--- config.mk ---
export PLATFORM = ihp-sg13g2
export DESIGN_NAME = spi_master_mc
export DESIGN_NICKNAME = d
export VERILOG_FILES = /design/src/rtl/spi_master_mc.sv
export SDC_FILE = /design/constraint.sdc
export NUM_CORES = 1
export LEC_CHECK = 0
export ABC_AREA = 1
export BUFFER_PORTS_ARGS = -buffer_cell sg13g2_buf_2
export CAP_MARGIN = 20
export CORE_MARGIN = 25
export CORE_UTILIZATION = 45
export CTS_CLUSTER_SIZE = 5
export DETAILED_ROUTE_END_ITERATION = 8
export PLACE_DENSITY = 0.66
export SLEW_MARGIN = 15
export SYNTH_ARGS = -nofsm -noshare
export SYNTH_HDL_FRONTEND = slang
export SYNTH_SLANG_ARGS = --single-unit
--- constraint.sdc ---
create_clock -name clk -period 2.7 [get_ports clk]
set_input_delay 0.27 -clock clk [delete_from_list [all_inputs] [get_ports clk]]
set_output_delay 0.27 -clock clk [all_outputs]
set_load 0.02 [all_outputs]
--- src/rtl/spi_master_mc.sv ---
// Multi-slave SPI master: runtime CPOL/CPHA per transfer, programmable SCLK divider,
// selectable bit order and one-hot active-low slave selects. All outputs registered.
module spi_master_mc #(
  parameter int DATA_W    = 8,
  parameter int NUM_SS    = 4,
  parameter int CLK_DIV   = 4,
  parameter int MSB_FIRST = 1,
  localparam int SS_W     = (NUM_SS > 1) ? $clog2(NUM_SS) : 1
) (
  input  logic              clk,
  input  logic              rst,
  input  logic              start_transfer,
  input  logic [DATA_W-1:0] tx_data,
  input  logic [SS_W-1:0]   ss_sel,
  input  logic              cpol,
  input  logic              cpha,
  output logic              busy,
  output logic              transfer_done,
  output logic [DATA_W-1:0] rx_data,
  output logic              sclk,
  output logic [NUM_SS-1:0] ss_n,
  output logic              mosi,
  input  logic              miso
);

  localparam logic [1:0] S_IDLE  = 2'd0;
  localparam logic [1:0] S_SETUP = 2'd1;
  localparam logic [1:0] S_XFER  = 2'd2;
  localparam logic [1:0] S_HOLD  = 2'd3;

  localparam int DIV_W  = (CLK_DIV > 1) ? $clog2(CLK_DIV) : 1;
  localparam int EDGE_W = $clog2(2 * DATA_W);
  localparam logic [DIV_W-1:0]  DIV_LAST   = DIV_W'(CLK_DIV - 1);
  localparam logic [EDGE_W-1:0] EDGE_LAST  = EDGE_W'(2 * DATA_W - 1);
  localparam logic [EDGE_W-1:0] EDGE_LAST2 = EDGE_W'(2 * DATA_W - 2);

  logic [1:0]        state_q, state_d;
  logic [DIV_W-1:0]  div_q, div_d;
  logic [EDGE_W-1:0] edge_q, edge_d;
  logic [DATA_W-1:0] tx_q, tx_d;
  logic [DATA_W-1:0] rx_sh_q, rx_sh_d;
  logic [DATA_W-1:0] rx_data_q, rx_data_d;
  logic              cpol_q, cpol_d;
  logic              cpha_q, cpha_d;
  logic              sclk_q, sclk_d;
  logic [NUM_SS-1:0] ss_n_q, ss_n_d;
  logic              mosi_q, mosi_d;
  logic              busy_q, busy_d;
  logic              done_q, done_d;
  logic              div_end;
  logic              ss_valid;

  function automatic logic first_bit(input logic [DATA_W-1:0] w);
    return (MSB_FIRST != 0) ? w[DATA_W-1] : w[0];
  endfunction

  function automatic logic [DATA_W-1:0] shift_out(input logic [DATA_W-1:0] w);
    return (MSB_FIRST != 0) ? {w[DATA_W-2:0], 1'b0} : {1'b0, w[DATA_W-1:1]};
  endfunction

  function automatic logic [DATA_W-1:0] shift_in(input logic [DATA_W-1:0] w, input logic b);
    return (MSB_FIRST != 0) ? {w[DATA_W-2:0], b} : {b, w[DATA_W-1:1]};
  endfunction

  assign div_end  = (div_q == DIV_LAST);
  assign ss_valid = int'(ss_sel) < NUM_SS;

  always_comb begin
    state_d   = state_q;
    div_d     = div_q + 1'b1;
    edge_d    = edge_q;
    tx_d      = tx_q;
    rx_sh_d   = rx_sh_q;
    rx_data_d = rx_data_q;
    cpol_d    = cpol_q;
    cpha_d    = cpha_q;
    sclk_d    = sclk_q;
    ss_n_d    = ss_n_q;
    mosi_d    = mosi_q;
    busy_d    = busy_q;
    done_d    = 1'b0;
    case (state_q)
      S_IDLE: begin
        sclk_d = cpol;
        busy_d = 1'b0;
        div_d  = '0;
        // busy_q is still high in the done cycle, which blocks an accept there
        if (start_transfer && ss_valid && !busy_q) begin
          state_d = S_SETUP;
          cpol_d  = cpol;
          cpha_d  = cpha;
          busy_d  = 1'b1;
          rx_sh_d = '0;
          ss_n_d  = ~(NUM_SS'(1) << ss_sel);
          if (cpha) begin
            mosi_d = 1'b0;
            tx_d   = tx_data;
          end else begin
            mosi_d = first_bit(tx_data);
            tx_d   = shift_out(tx_data);
          end
        end
      end
      S_SETUP: begin
        if (div_end) begin
          state_d = S_XFER;
          div_d   = '0;
          edge_d  = '0;
          sclk_d  = ~cpol_q;
          if (cpha_q) begin
            mosi_d = first_bit(tx_q);
            tx_d   = shift_out(tx_q);
          end
        end
      end
      S_XFER: begin
        // edge_q even = leading edge shown this cycle, odd = trailing
        if (div_q == '0 && (edge_q[0] == cpha_q)) rx_sh_d = shift_in(rx_sh_q, miso);
        if (div_end) begin
          div_d = '0;
          if (edge_q == EDGE_LAST) begin
            state_d = S_HOLD;
            sclk_d  = cpol_q;
          end else begin
            edge_d = edge_q + 1'b1;
            sclk_d = ~sclk_q;
            if (edge_q[0] ? cpha_q : (!cpha_q && edge_q != EDGE_LAST2)) begin
              mosi_d = first_bit(tx_q);
              tx_d   = shift_out(tx_q);
            end
          end
        end
      end
      default: begin
        if (div_end) begin
          state_d   = S_IDLE;
          ss_n_d    = '1;
          mosi_d    = 1'b0;
          done_d    = 1'b1;
          rx_data_d = rx_sh_q;
        end
      end
    endcase
  end

  always_ff @(posedge clk) begin
    if (rst) begin
      state_q   <= S_IDLE;
      div_q     <= '0;
      edge_q    <= '0;
      tx_q      <= '0;
      rx_sh_q   <= '0;
      rx_data_q <= '0;
      cpol_q    <= 1'b0;
      cpha_q    <= 1'b0;
      sclk_q    <= 1'b0;
      ss_n_q    <= '1;
      mosi_q    <= 1'b0;
      busy_q    <= 1'b0;
      done_q    <= 1'b0;
    end else begin
      state_q   <= state_d;
      div_q     <= div_d;
      edge_q    <= edge_d;
      tx_q      <= tx_d;
      rx_sh_q   <= rx_sh_d;
      rx_data_q <= rx_data_d;
      cpol_q    <= cpol_d;
      cpha_q    <= cpha_d;
      sclk_q    <= sclk_d;
      ss_n_q    <= ss_n_d;
      mosi_q    <= mosi_d;
      busy_q    <= busy_d;
      done_q    <= done_d;
    end
  end

  assign busy          = busy_q;
  assign transfer_done = done_q;
  assign rx_data       = rx_data_q;
  assign sclk          = sclk_q;
  assign ss_n          = ss_n_q;
  assign mosi          = mosi_q;

endmodule

==> impl_metrics.ini, run 1 <==
[sta]
rsz_0062_raised_after_global_routing = no
worst_slew_margin_rel_pct = 82.1
period_share_pct = 52.9
worstMarginPinSlew_ns = 0.448
drv_fanout = 0
clock_skew_ns = 0.00319
final_period_minus_worst_setup_slack_ns = 1.43
hold_viol_final = 0
timing.fmax_ghz = 0.700
setup-tns-final_ns = 0
timing_max_transition_violations_final = 0
setup_viol_count_final = 0
layout_setup_ws_ns = 1.27

[clock_tree]
cts_hold_buf = 0
clock_sinks = 42
clk_pin_slew_ns = 0.05
setup_buffers_after_cts = 0
cts_tree = done
htreeDepth = 3
worstSkewPairLatency_ns = 0.23
cells_resized_by_post_cts_repair = 0
cts_buffers = 9
clock_tree.root_cell = sg13g2_buf_4
maximum_clock_insertion_buffer_count = 2

[grt]
grt_remaining_overflow = 0
grt_pass1_wl_um = 11400
antenna_found_initial = 0
grt_pass1_vias = 1952
grt.total_usage_pct = 4.78
pin_count_of_the_biggest_net_entering_global_routing = 9

[logic_synthesis]
synth_top_area_share_pct = 49.6
synth_most_common_cell = sg13g2_dfrbpq_1
netlist_area_um2 = 4150
synthFlopType = sg13g2_dfrbpq_1
postSynthAreaPerCell_um2 = 15.3
post_synth_most_frequent_cells = 42 x sg13g2_dfrbpq_1, 40 x sg13g2_a21oi_1, 38 x sg13g2_nand2_1
synth_seq_cells = 42
post_synthesis_cells = 271
yosys_warnings = 1
synth_cell_type_count = 29
seq_area_frac_synth_pct = 49.6
synth.largest_area_cell = sg13g2_dfrbpq_1
ys_top_cells_by_area = sg13g2_dfrbpq_1 50%, sg13g2_a21oi_1 8.8%, sg13g2_nand2_1 6.7%, sg13g2_nand2_2 6.0%, sg13g2_o21ai_1 5.5%

[min_path]
min_path_type = primary input to flip-flop
hold_path_depth = 3

[worst_setup_path]
reg2reg_slack_ns = 1.27
cp-end-kind = flip-flop
worst_ep_required_time_ns = 2.82
timing.critical_path.arrival_ns = 1.55
r2r.worst_path.cells = 8
critPathKind = flip-flop to flip-flop
cp-start-kind = flip-flop
timing.critical_path.fanout_max = 8

[place]
number_of_buffer_cells_added_on_primary_ports = 31
dpl.hpwl_um = 5550
finalWeightedCongestion = 0.485
preCtsSetupSlack_ns = 1.29

[floorplanning]
design.portCount = 32
std_cell_rows = 25
die_height_um = 146
tapCellCount = 0
die-area_um2 = 21300
fp.dieW_um = 146
coreArea_um2 = 9030
floorplan.initialDensity_pct = 45.9

[pwr]
power_per_cell_area_nw_per_um2 = 289
power.clock.fraction_pct = 19.5
ir_worst_vdd_uv = 1630
comb_power_share_pct = 14.8
internal_power_mw = 1.12
net-switching-power_mw = 0.286
power_switching_share_pct = 20.3
power_leakage_nw = 275
share_seq_of_total_power_pct = 65.7

[layout]
num_antenna_cells = 0
final_layout_fill_cell_count = 553
area_growth_pct = 17.6
design.final.nets = 373
layout-drive-gt1-share_pct = 22.4

[detailed_routing]
drtAntennaViolNets = 0
post-route-drc-count = 0
vias = 1847
detail_route.first_pass.iterations = 4
routed_wire_per_std_cell_um = 19.4
avgViaCountPerCell = 5.12
drt-total-wl_um = 7000
detail_route.iter0.violations = 76

[run_status]
outcome = complete, no violations

[run]
timing.max_cap.violations = 0
path summary, 6_finish.rpt:
check,from,to
worst max register to register,state_q[1]$_SDFFE_PP0P_,tx_q[3]$_SDFFE_PP0P_
worst min register to register,div_q[0]$_SDFF_PP0_,div_q[0]$_SDFF_PP0_
worst min-delay path,cpol,cpol_q$_SDFFE_PP0P_
worst max-delay path,state_q[1]$_SDFFE_PP0P_,tx_q[3]$_SDFFE_PP0P_
worst max-delay path, cell delays in order (launching register included):
cell and delay [ns]:
sg13g2_dfrbpq_1 0.33, sg13g2_nor2_2 0.13, sg13g2_nand2_1 0.09, sg13g2_nand2_2 0.07
sg13g2_nor2b_2 0.10, sg13g2_nand3_1 0.40, sg13g2_nand2_2 0.09, sg13g2_nand2_2 0.07
sg13g2_nor2b_2 0.05
power groups by stage:
stage	clock network [mW]	registers [mW]	logic (mW)
after floorplan	0	0.938	0.159
after detailed placement	0	0.936	0.208
after global placement	0	0.935	0.207
final	0.274	0.925	0.209
after global routing	0.311	0.929	0.233
after CTS	0.286	0.925	0.209
placed cells by master (no fill, tap or decap), types with 2 or more instances in the layout:
cell,synthesis,layout
sg13g2_tiehi,1,42
sg13g2_nand2_2,23,23
sg13g2_nand2b_1,3,3
sg13g2_nor2b_1,2,2
sg13g2_inv_8,2,2
sg13g2_a21oi_1,40,40
sg13g2_nand2_1,38,38
sg13g2_nor2_1,13,13
sg13g2_inv_1,29,35
sg13g2_nor2_2,4,4
sg13g2_nand3_1,6,6
sg13g2_o21ai_1,25,25
sg13g2_mux2_1,7,7
sg13g2_buf_1,5,13
sg13g2_nor3_1,7,7
sg13g2_nor2b_2,10,10
sg13g2_buf_4,2,9
sg13g2_dfrbpq_1,42,42
sg13g2_buf_2,2,31
area by class of cell:
type                            instances  area, µm²  share of cell area (%)
Sequential cell                        42       2060                    42.2
Multi-Input combinational cell        186       1770                    36.4
Timing Repair Buffer                   44        376                    7.70
Tie cell                               42        305                    6.25
Inverter                               32        201                    4.13
Clock buffer                            9        131                    2.68
Clock inverter                          6       32.7                   0.670
per-stage QoR:
stage / power [mW] / hold WS [ns] / cell area (µm²) / std cells / util [%]
final: 1.41 / 0.223 / 4880 / 361 / 54.0
after detailed placement: 1.14 / 0.279 / 4710 / 346 / 52.2
after CTS: 1.42 / 0.211 / 4880 / 361 / 54.0
after floorplan: 1.10 / 0.264 / 4440 / 312 / -
after global placement: 1.14 / 0.281 / 4710 / 346 / 52.2
after global routing: 1.47 / 0.214 / 4880 / 361 / 54.0
kinds of logic (layout without fill, tap and decap cells):
logic type | after synthesis | in the layout | synth area share (%)
buffers and inverters | 42 | 91 | 7.44
other | 1 | 42 | 0.175
multiplexers | 7 | 7 | 3.06
AO/OA/AOI/OAI | 69 | 69 | 15.5
flip-flops | 42 | 42 | 49.6
XOR/XNOR | 2 | 2 | 0.700
AND/OR/NAND/NOR | 108 | 108 | 23.5
per-layer routing:
layer | GRT usage, % | wire, µm
Metal5 | 0 | 0
Metal4 | 0 | 44
Metal3 | 7.75 | 3190
Metal2 | 11.8 | 3760
registers in the layout (all words and copies together), names as in the netlist, 2 cells and up:
name     count
div_q        2
state_q      2
edge_q       4
rx_sh_q      8
ss_n         4
rx_data      8
tx_q         8
No activity file was read; power rests on OpenSTA's default activity.
==> run 2: changes to the inputs <==
Settings changed: ABC_AREA 1 to 0.
Clock period 2.7 ns to 1.4 ns, I/O delays scaled along.
==> impl_metrics.ini, run 2 <==
[place]
place_area_um2 = 4840
finalWeightedCongestion = 0.482
dpl.hpwl_um = 5800
number_of_buffer_cells_added_on_primary_ports = 31

[logic_synthesis]
synth_most_common_cell = sg13g2_dfrbpq_1
post_synth_most_frequent_cells = 42 x sg13g2_dfrbpq_1, 34 x sg13g2_a21oi_1, 33 x sg13g2_nand2_1
yosys_warnings = 1
seq_area_frac_synth_pct = 47.7
netlist_area_um2 = 4310
ys_top_cells_by_area = sg13g2_dfrbpq_1 48%, sg13g2_mux2_1 7.6%, sg13g2_a21oi_1 7.2%, sg13g2_nand2_1 5.6%, sg13g2_o21ai_1 4.2%
synth_top_area_share_pct = 47.7
postSynthAreaPerCell_um2 = 16.0
synth.largest_area_cell = sg13g2_dfrbpq_1
synthFlopType = sg13g2_dfrbpq_1
post_synthesis_cells = 269
synth_cell_type_count = 30
synth_seq_cells = 42

[grt]
antenna_found_initial = 0
grt_pass1_wl_um = 12200
pin_count_of_the_biggest_net_entering_global_routing = 9
grt.total_usage_pct = 4.95
grt_pass1_vias = 2051
grt_remaining_overflow = 0

[layout]
design.final.nets = 373
finalInstanceArea_um2 = 5020
layout-drive-gt1-share_pct = 12.2
area_growth_pct = 16.5
final_layout_fill_cell_count = 540
layout_common_cells = 42 x sg13g2_dfrbpq_1, 42 x sg13g2_tiehi, 34 x sg13g2_a21oi_1
post-route-util_pct = 54.6
num_antenna_cells = 0

[detailed_routing]
detail_route.iter0.violations = 90
metal2_length_um = 4140
route.metal3.wl_um = 3270
avgViaCountPerCell = 5.49
detail_route.first_pass.iterations = 4
drtAntennaViolNets = 0
routed_wire_per_std_cell_um = 20.9
drt-total-wl_um = 7550
vias = 1983
post-route-drc-count = 0
route.metal4.wl_um = 138

[pwr]
overall_power_mw = 2.42
ir_worst_vdd_uv = 5530
power_per_cell_area_nw_per_um2 = 483
power_leakage_nw = 276

[sta]
clock_skew_ns = 0.00531
timing.fmax_ghz = 0.804
final_period_minus_worst_setup_slack_ns = 1.24
hold_viol_final = 0
worstMarginPinSlew_ns = 0.238
whs_ns = 0.0868
timing_max_transition_violations_final = 0
drv_fanout = 0
rsz_0062_raised_after_global_routing = no
worst_slew_margin_rel_pct = 90.5
setup-tns-final_ns = 0
setup_viol_count_final = 0
period_share_pct = 88.8

[floorplanning]
die-area_um2 = 21900
std_cell_rows = 25
design.portCount = 32
die_height_um = 148
floorplan.initialDensity_pct = 46.8
coreArea_um2 = 9210
tapCellCount = 0
fp.dieW_um = 148

[worst_setup_path]
timing.critical_path.fanout_max = 8
critPathKind = flip-flop to flip-flop
worst_ep_required_time_ns = 1.51
timing.critical_path.arrival_ns = 1.35
cp-start-kind = flip-flop
cp-end-kind = flip-flop

[clock_tree]
cts_tree = done
clock_tree.root_cell = sg13g2_buf_4
worstSkewPairLatency_ns = 0.24
cts_hold_buf = 0
cts_buffers = 9
clk_pin_slew_ns = 0.05
maximum_clock_insertion_buffer_count = 2
clock_sinks = 42
htreeDepth = 3

[run]
timing.max_cap.violations = 0

[run_status]
outcome = complete, no violations

[min_path]
min_path_type = primary input to flip-flop
## run 2: metal layers
metal   track usage, %  up-vias  part of all wire (%)
Metal5               0        -                 0.079
Metal4          0.0634        2                   1.8
Metal3            7.69       36                    43
Metal2            12.6      851                    55
Metal1               -     1094                     -
## run 2: logic make-up (layout without fill, tap and decap cells)
kind of cell	count (synthesis)	after routing	synth area share (%)
AO/OA/AOI/OAI	60	60	13.3
XOR/XNOR	4	4	1.35
multiplexers	18	18	7.57
buffers and inverters	30	81	6.27
other	1	42	0.168
AND/OR/NAND/NOR	114	114	23.7
flip-flops	42	42	47.7
## run 2: power breakdown
group	switching, mW	total [mW]	internal [mW]
logic	0.120	0.224	0.103
registers	0.0165	1.67	1.65
clock network	0.284	0.533	0.249
total	0.421	2.42	2.00
## run 2: repair_timing
| action | CTS | global route |
|---|---|---|
| endpoints found under the setup margin | 0 | 1 |
| gates resized for setup | 0 | 0 |
| setup buffers | 0 | 2 |
## run 2: layout make-up
cell class                      count  area, µm²  share of cell area [%]
Clock buffer                        9        131                    2.60
Clock inverter                      6       32.7                   0.650
Inverter                           10       54.4                    1.08
Multi-Input combinational cell    196       1980                    39.4
Sequential cell                    42       2060                    41.0
Tie cell                           42        305                    6.07
Timing Repair Buffer               56        466                    9.28
## run 2: worst max-delay path: stages (launching register included)
cell             delay (ns)
sg13g2_dfrbpq_1        0.27
sg13g2_buf_1           0.20
sg13g2_nand2b_2        0.15
sg13g2_nor4_2          0.11
sg13g2_buf_1           0.22
sg13g2_o21ai_1         0.10
sg13g2_a21oi_1         0.08
## run 2: path summary, 6_finish.rpt
path                           startpoint                       to  slack [ns]  cells past startpoint
hold / removal                       cpha      cpha_q$_SDFFE_PP0P_        0.09                      3
setup reg to reg  state_q[1]$_SDFFE_PP0P_  rx_sh_q[7]$_SDFFE_PP0P_        0.16                      6
setup / recovery  state_q[1]$_SDFFE_PP0P_  rx_sh_q[7]$_SDFFE_PP0P_        0.16                      6
hold reg to reg   rx_data[3]$_SDFFE_PP0P_  rx_data[3]$_SDFFE_PP0P_        0.30                      2
## run 2: metrics by stage
step / worst slack (ns) / std cells
after floorplan: 0.376 / 310
after global placement: 0.179 / 344
after detailed placement: 0.132 / 344
after CTS: 0.119 / 359
after global routing: 0.0110 / 361
final: 0.157 / 361
==> run 3: changes to the inputs <==
--- a/config.mk
+++ b/config.mk
@@ -6,5 +6,5 @@
 export NUM_CORES = 1
 export LEC_CHECK = 0
-export ABC_AREA = 0
+export ABC_AREA = 1
 export BUFFER_PORTS_ARGS = -buffer_cell sg13g2_buf_2
 export CAP_MARGIN = 20
==> constraint.sdc (replaced) <==
create_clock -name clk -period 1.2 [get_ports clk]
set_input_delay 0.12 -clock clk [delete_from_list [all_inputs] [get_ports clk]]
set_output_delay 0.12 -clock clk [all_outputs]
set_load 0.1 [all_outputs]
==> impl_metrics.ini, run 3 (synthesis gave the netlist of run 1 again) <==
[pwr]
ir_worst_vdd_uv = 8250
power_switching_share_pct = 22.7
power_leakage_nw = 271
internal_power_mw = 2.53
power.clock.fraction_pct = 19.3
power_per_cell_area_nw_per_um2 = 663
comb_power_share_pct = 17.2
net-switching-power_mw = 0.743
share_seq_of_total_power_pct = 63.6

[worst_setup_path]
timing.critical_path.max_delay_family = simple AND/OR/NAND/NOR gates
worst_ep_required_time_ns = 1.31
slowest_stage = sg13g2_dfrbpq_2
timing.critical_path.fanout_max = 8
timing.critical_path.mode_cell = sg13g2_nand2_2
timing.rr.end = tx_q[7]$_SDFFE_PP0P_
critical_path.max_stage_delay_ns = 0.26
cp-end-kind = flip-flop
regToRegStartpoint = state_q[1]$_SDFFE_PP0P_
cp-start-kind = flip-flop
cp_num_buf_inv = 2
r2r.worst_path.cells = 10
path_cells = inv_8 > nand2_2 > nand2_2 > nand2_2 > nor2b_2 > nand3_1 > buf_2 > nand2_2 > nand2_2 > nor2b_2
reg2reg_slack_ns = 0.09
critPathKind = flip-flop to flip-flop
timing.critical_path.arrival_ns = 1.23

[run]
timing.max_cap.violations = 0

[sta]
timing.fmax_ghz = 0.899
whs_ns = 0.0481
worstMarginPinSlew_ns = 0.217
final_period_minus_worst_setup_slack_ns = 1.11
setup_viol_count_final = 0
drv_fanout = 0
setup-tns-final_ns = 0
timing_max_transition_violations_final = 0
rsz_0062_raised_after_global_routing = no
period_share_pct = 92.7
clock_skew_ns = 0.00767
hold_viol_final = 0
worst_slew_margin_rel_pct = 91.3

[min_path]
hold_path_depth = 2
timing.hold.worst.start = rst
min_path_type = primary input to flip-flop
hold-path-endpoint = edge_q[3]$_SDFFE_PP0P_

[place]
number_of_buffer_cells_added_on_primary_ports = 31
finalWeightedCongestion = 0.486
dpl.hpwl_um = 5530

[grt]
grt_pass1_vias = 1991
antenna_found_initial = 0
grt_pass1_wl_um = 11700
grt.total_usage_pct = 4.88
grt_remaining_overflow = 0
pin_count_of_the_biggest_net_entering_global_routing = 9

[clock_tree]
cts_hold_buf = 0
cts_buffers = 9
clk_pin_slew_ns = 0.05
worstSkewPairLatency_ns = 0.24
clock_sinks = 42
htreeDepth = 3
setup_buffers_after_cts = 0
clock_tree.root_cell = sg13g2_buf_4
maximum_clock_insertion_buffer_count = 2
cts_tree = done

[layout]
layout-drive-gt1-share_pct = 23.4
design.final.nets = 380
area_growth_pct = 19.0
layout_common_cells = 42 x sg13g2_tiehi, 40 x sg13g2_a21oi_1, 40 x sg13g2_dfrbpq_1
mostFrequentLayoutCell = sg13g2_tiehi
num_antenna_cells = 0

[detailed_routing]
detail_route.first_pass.iterations = 4
route.metal4.wl_um = 72
vias = 1887
avgViaCountPerCell = 5.13
drt-total-wl_um = 7020
post-route-drc-count = 0
routed_wire_per_std_cell_um = 19.1
route.metal3.wl_um = 3090
drtAntennaViolNets = 0
metal2_length_um = 3860
detail_route.iter0.violations = 76

[floorplanning]
design.portCount = 32
std_cell_rows = 25
fp.dieW_um = 146
floorplan.initialDensity_pct = 45.9
die-area_um2 = 21300
die_height_um = 146
coreArea_um2 = 9030
tapCellCount = 0

[run_status]
outcome = complete, no violations
-- run 3: changes by cell type in the layout (fill, tap and decap cells not counted), sizes merged, moves of 4 or more --
| cell | change |
|---|---|
| mux2 | -11 |
| or2 | -4 |
| o21ai | +5 |
| nand2b | -7 |
| inv | +22 |
| nor2 | +5 |
| a21oi | +7 |
| nand2 | +28 |
| buf | -5 |
| nand3 | -9 |
| and2 | -9 |
-- run 3: power groups by stage --
stage                     clock, mW  sequential [mW]  combinational [mW]
after floorplan                   0             2.20               0.357
after global routing          0.715             2.09               0.623
after detailed placement          0             2.11               0.562
after global placement            0             2.10               0.554
final                         0.630             2.08               0.562
after CTS                     0.653             2.08               0.564
-- run 3: worst max path at each step --
stage | startpoint | to | slack, ns | depth (start not counted)
6_report | state_q[1]$_SDFFE_PP0P_ | tx_q[7]$_SDFFE_PP0P_ | 0.09 | 10
5_1_grt | state_q[1]$_SDFFE_PP0P_ | tx_q[7]$_SDFFE_PP0P_ | 0.01 | 10
4_1_cts | state_q[1]$_SDFFE_PP0P_ | rx_sh_q[1]$_SDFFE_PP0P_ | 0.008 | 7
3_5_place_dp | state_q[1]$_SDFFE_PP0P_ | tx_q[1]$_SDFFE_PP0P_ | 0.04 | 9
3_3_place_gp | state_q[1]$_SDFFE_PP0P_ | tx_q[6]$_SDFFE_PP0P_ | 0.05 | 8
2_1_floorplan | busy$_SDFFE_PP0P_ | tx_q[1]$_SDFFE_PP0P_ | 0.01 | 10
-- run 3: area by class of cell --
class | instances | area [µm²]
Fill cell | 537 | 4090
Sequential cell | 42 | 2060
Multi-Input combinational cell | 186 | 1770
Timing Repair Buffer | 51 | 432
Tie cell | 42 | 305
Inverter | 32 | 201
Clock buffer | 9 | 131
Clock inverter | 6 | 32.7
-- run 3: worst reg2reg max path, stage delays in order (launching register included) --
cell and delay (ns):
sg13g2_dfrbpq_2 0.26, sg13g2_inv_8 0.04, sg13g2_nand2_2 0.08, sg13g2_nand2_2 0.06, sg13g2_nand2_2 0.07, sg13g2_nor2b_2 0.09, sg13g2_nand3_1 0.09, sg13g2_buf_2 0.16
sg13g2_nand2_2 0.05, sg13g2_nand2_2 0.05, sg13g2_nor2b_2 0.04
-- run 3: what timing repair did --
item | CTS | global route
setup endpoints to repair | 0 | 30
resized for setup | 0 | 2
hold endpoints to repair | 0 | 0
-- run 3: metal layers --
layer	part of all wire, %	track usage (%)
Metal5	0	0
Metal4	1.0	0
Metal3	44	7.72
Metal2	55	12.3
-- run 3: per-stage QoR --
stage | power [mW] | cells | instance area (µm²) | setup slack, ns | utilization, %
2_1_floorplan | 2.55 | 312 | 4440 | 0.0138 | -
3_3_place_gp | 2.66 | 353 | 4770 | 0.0533 | 52.8
3_5_place_dp | 2.67 | 353 | 4770 | 0.0371 | 52.8
4_1_cts | 3.30 | 368 | 4930 | 0.00816 | 54.6
5_1_grt | 3.43 | 368 | 4940 | 0.0120 | 54.7
6_report | 3.27 | 368 | 4940 | 0.0875 | 54.7
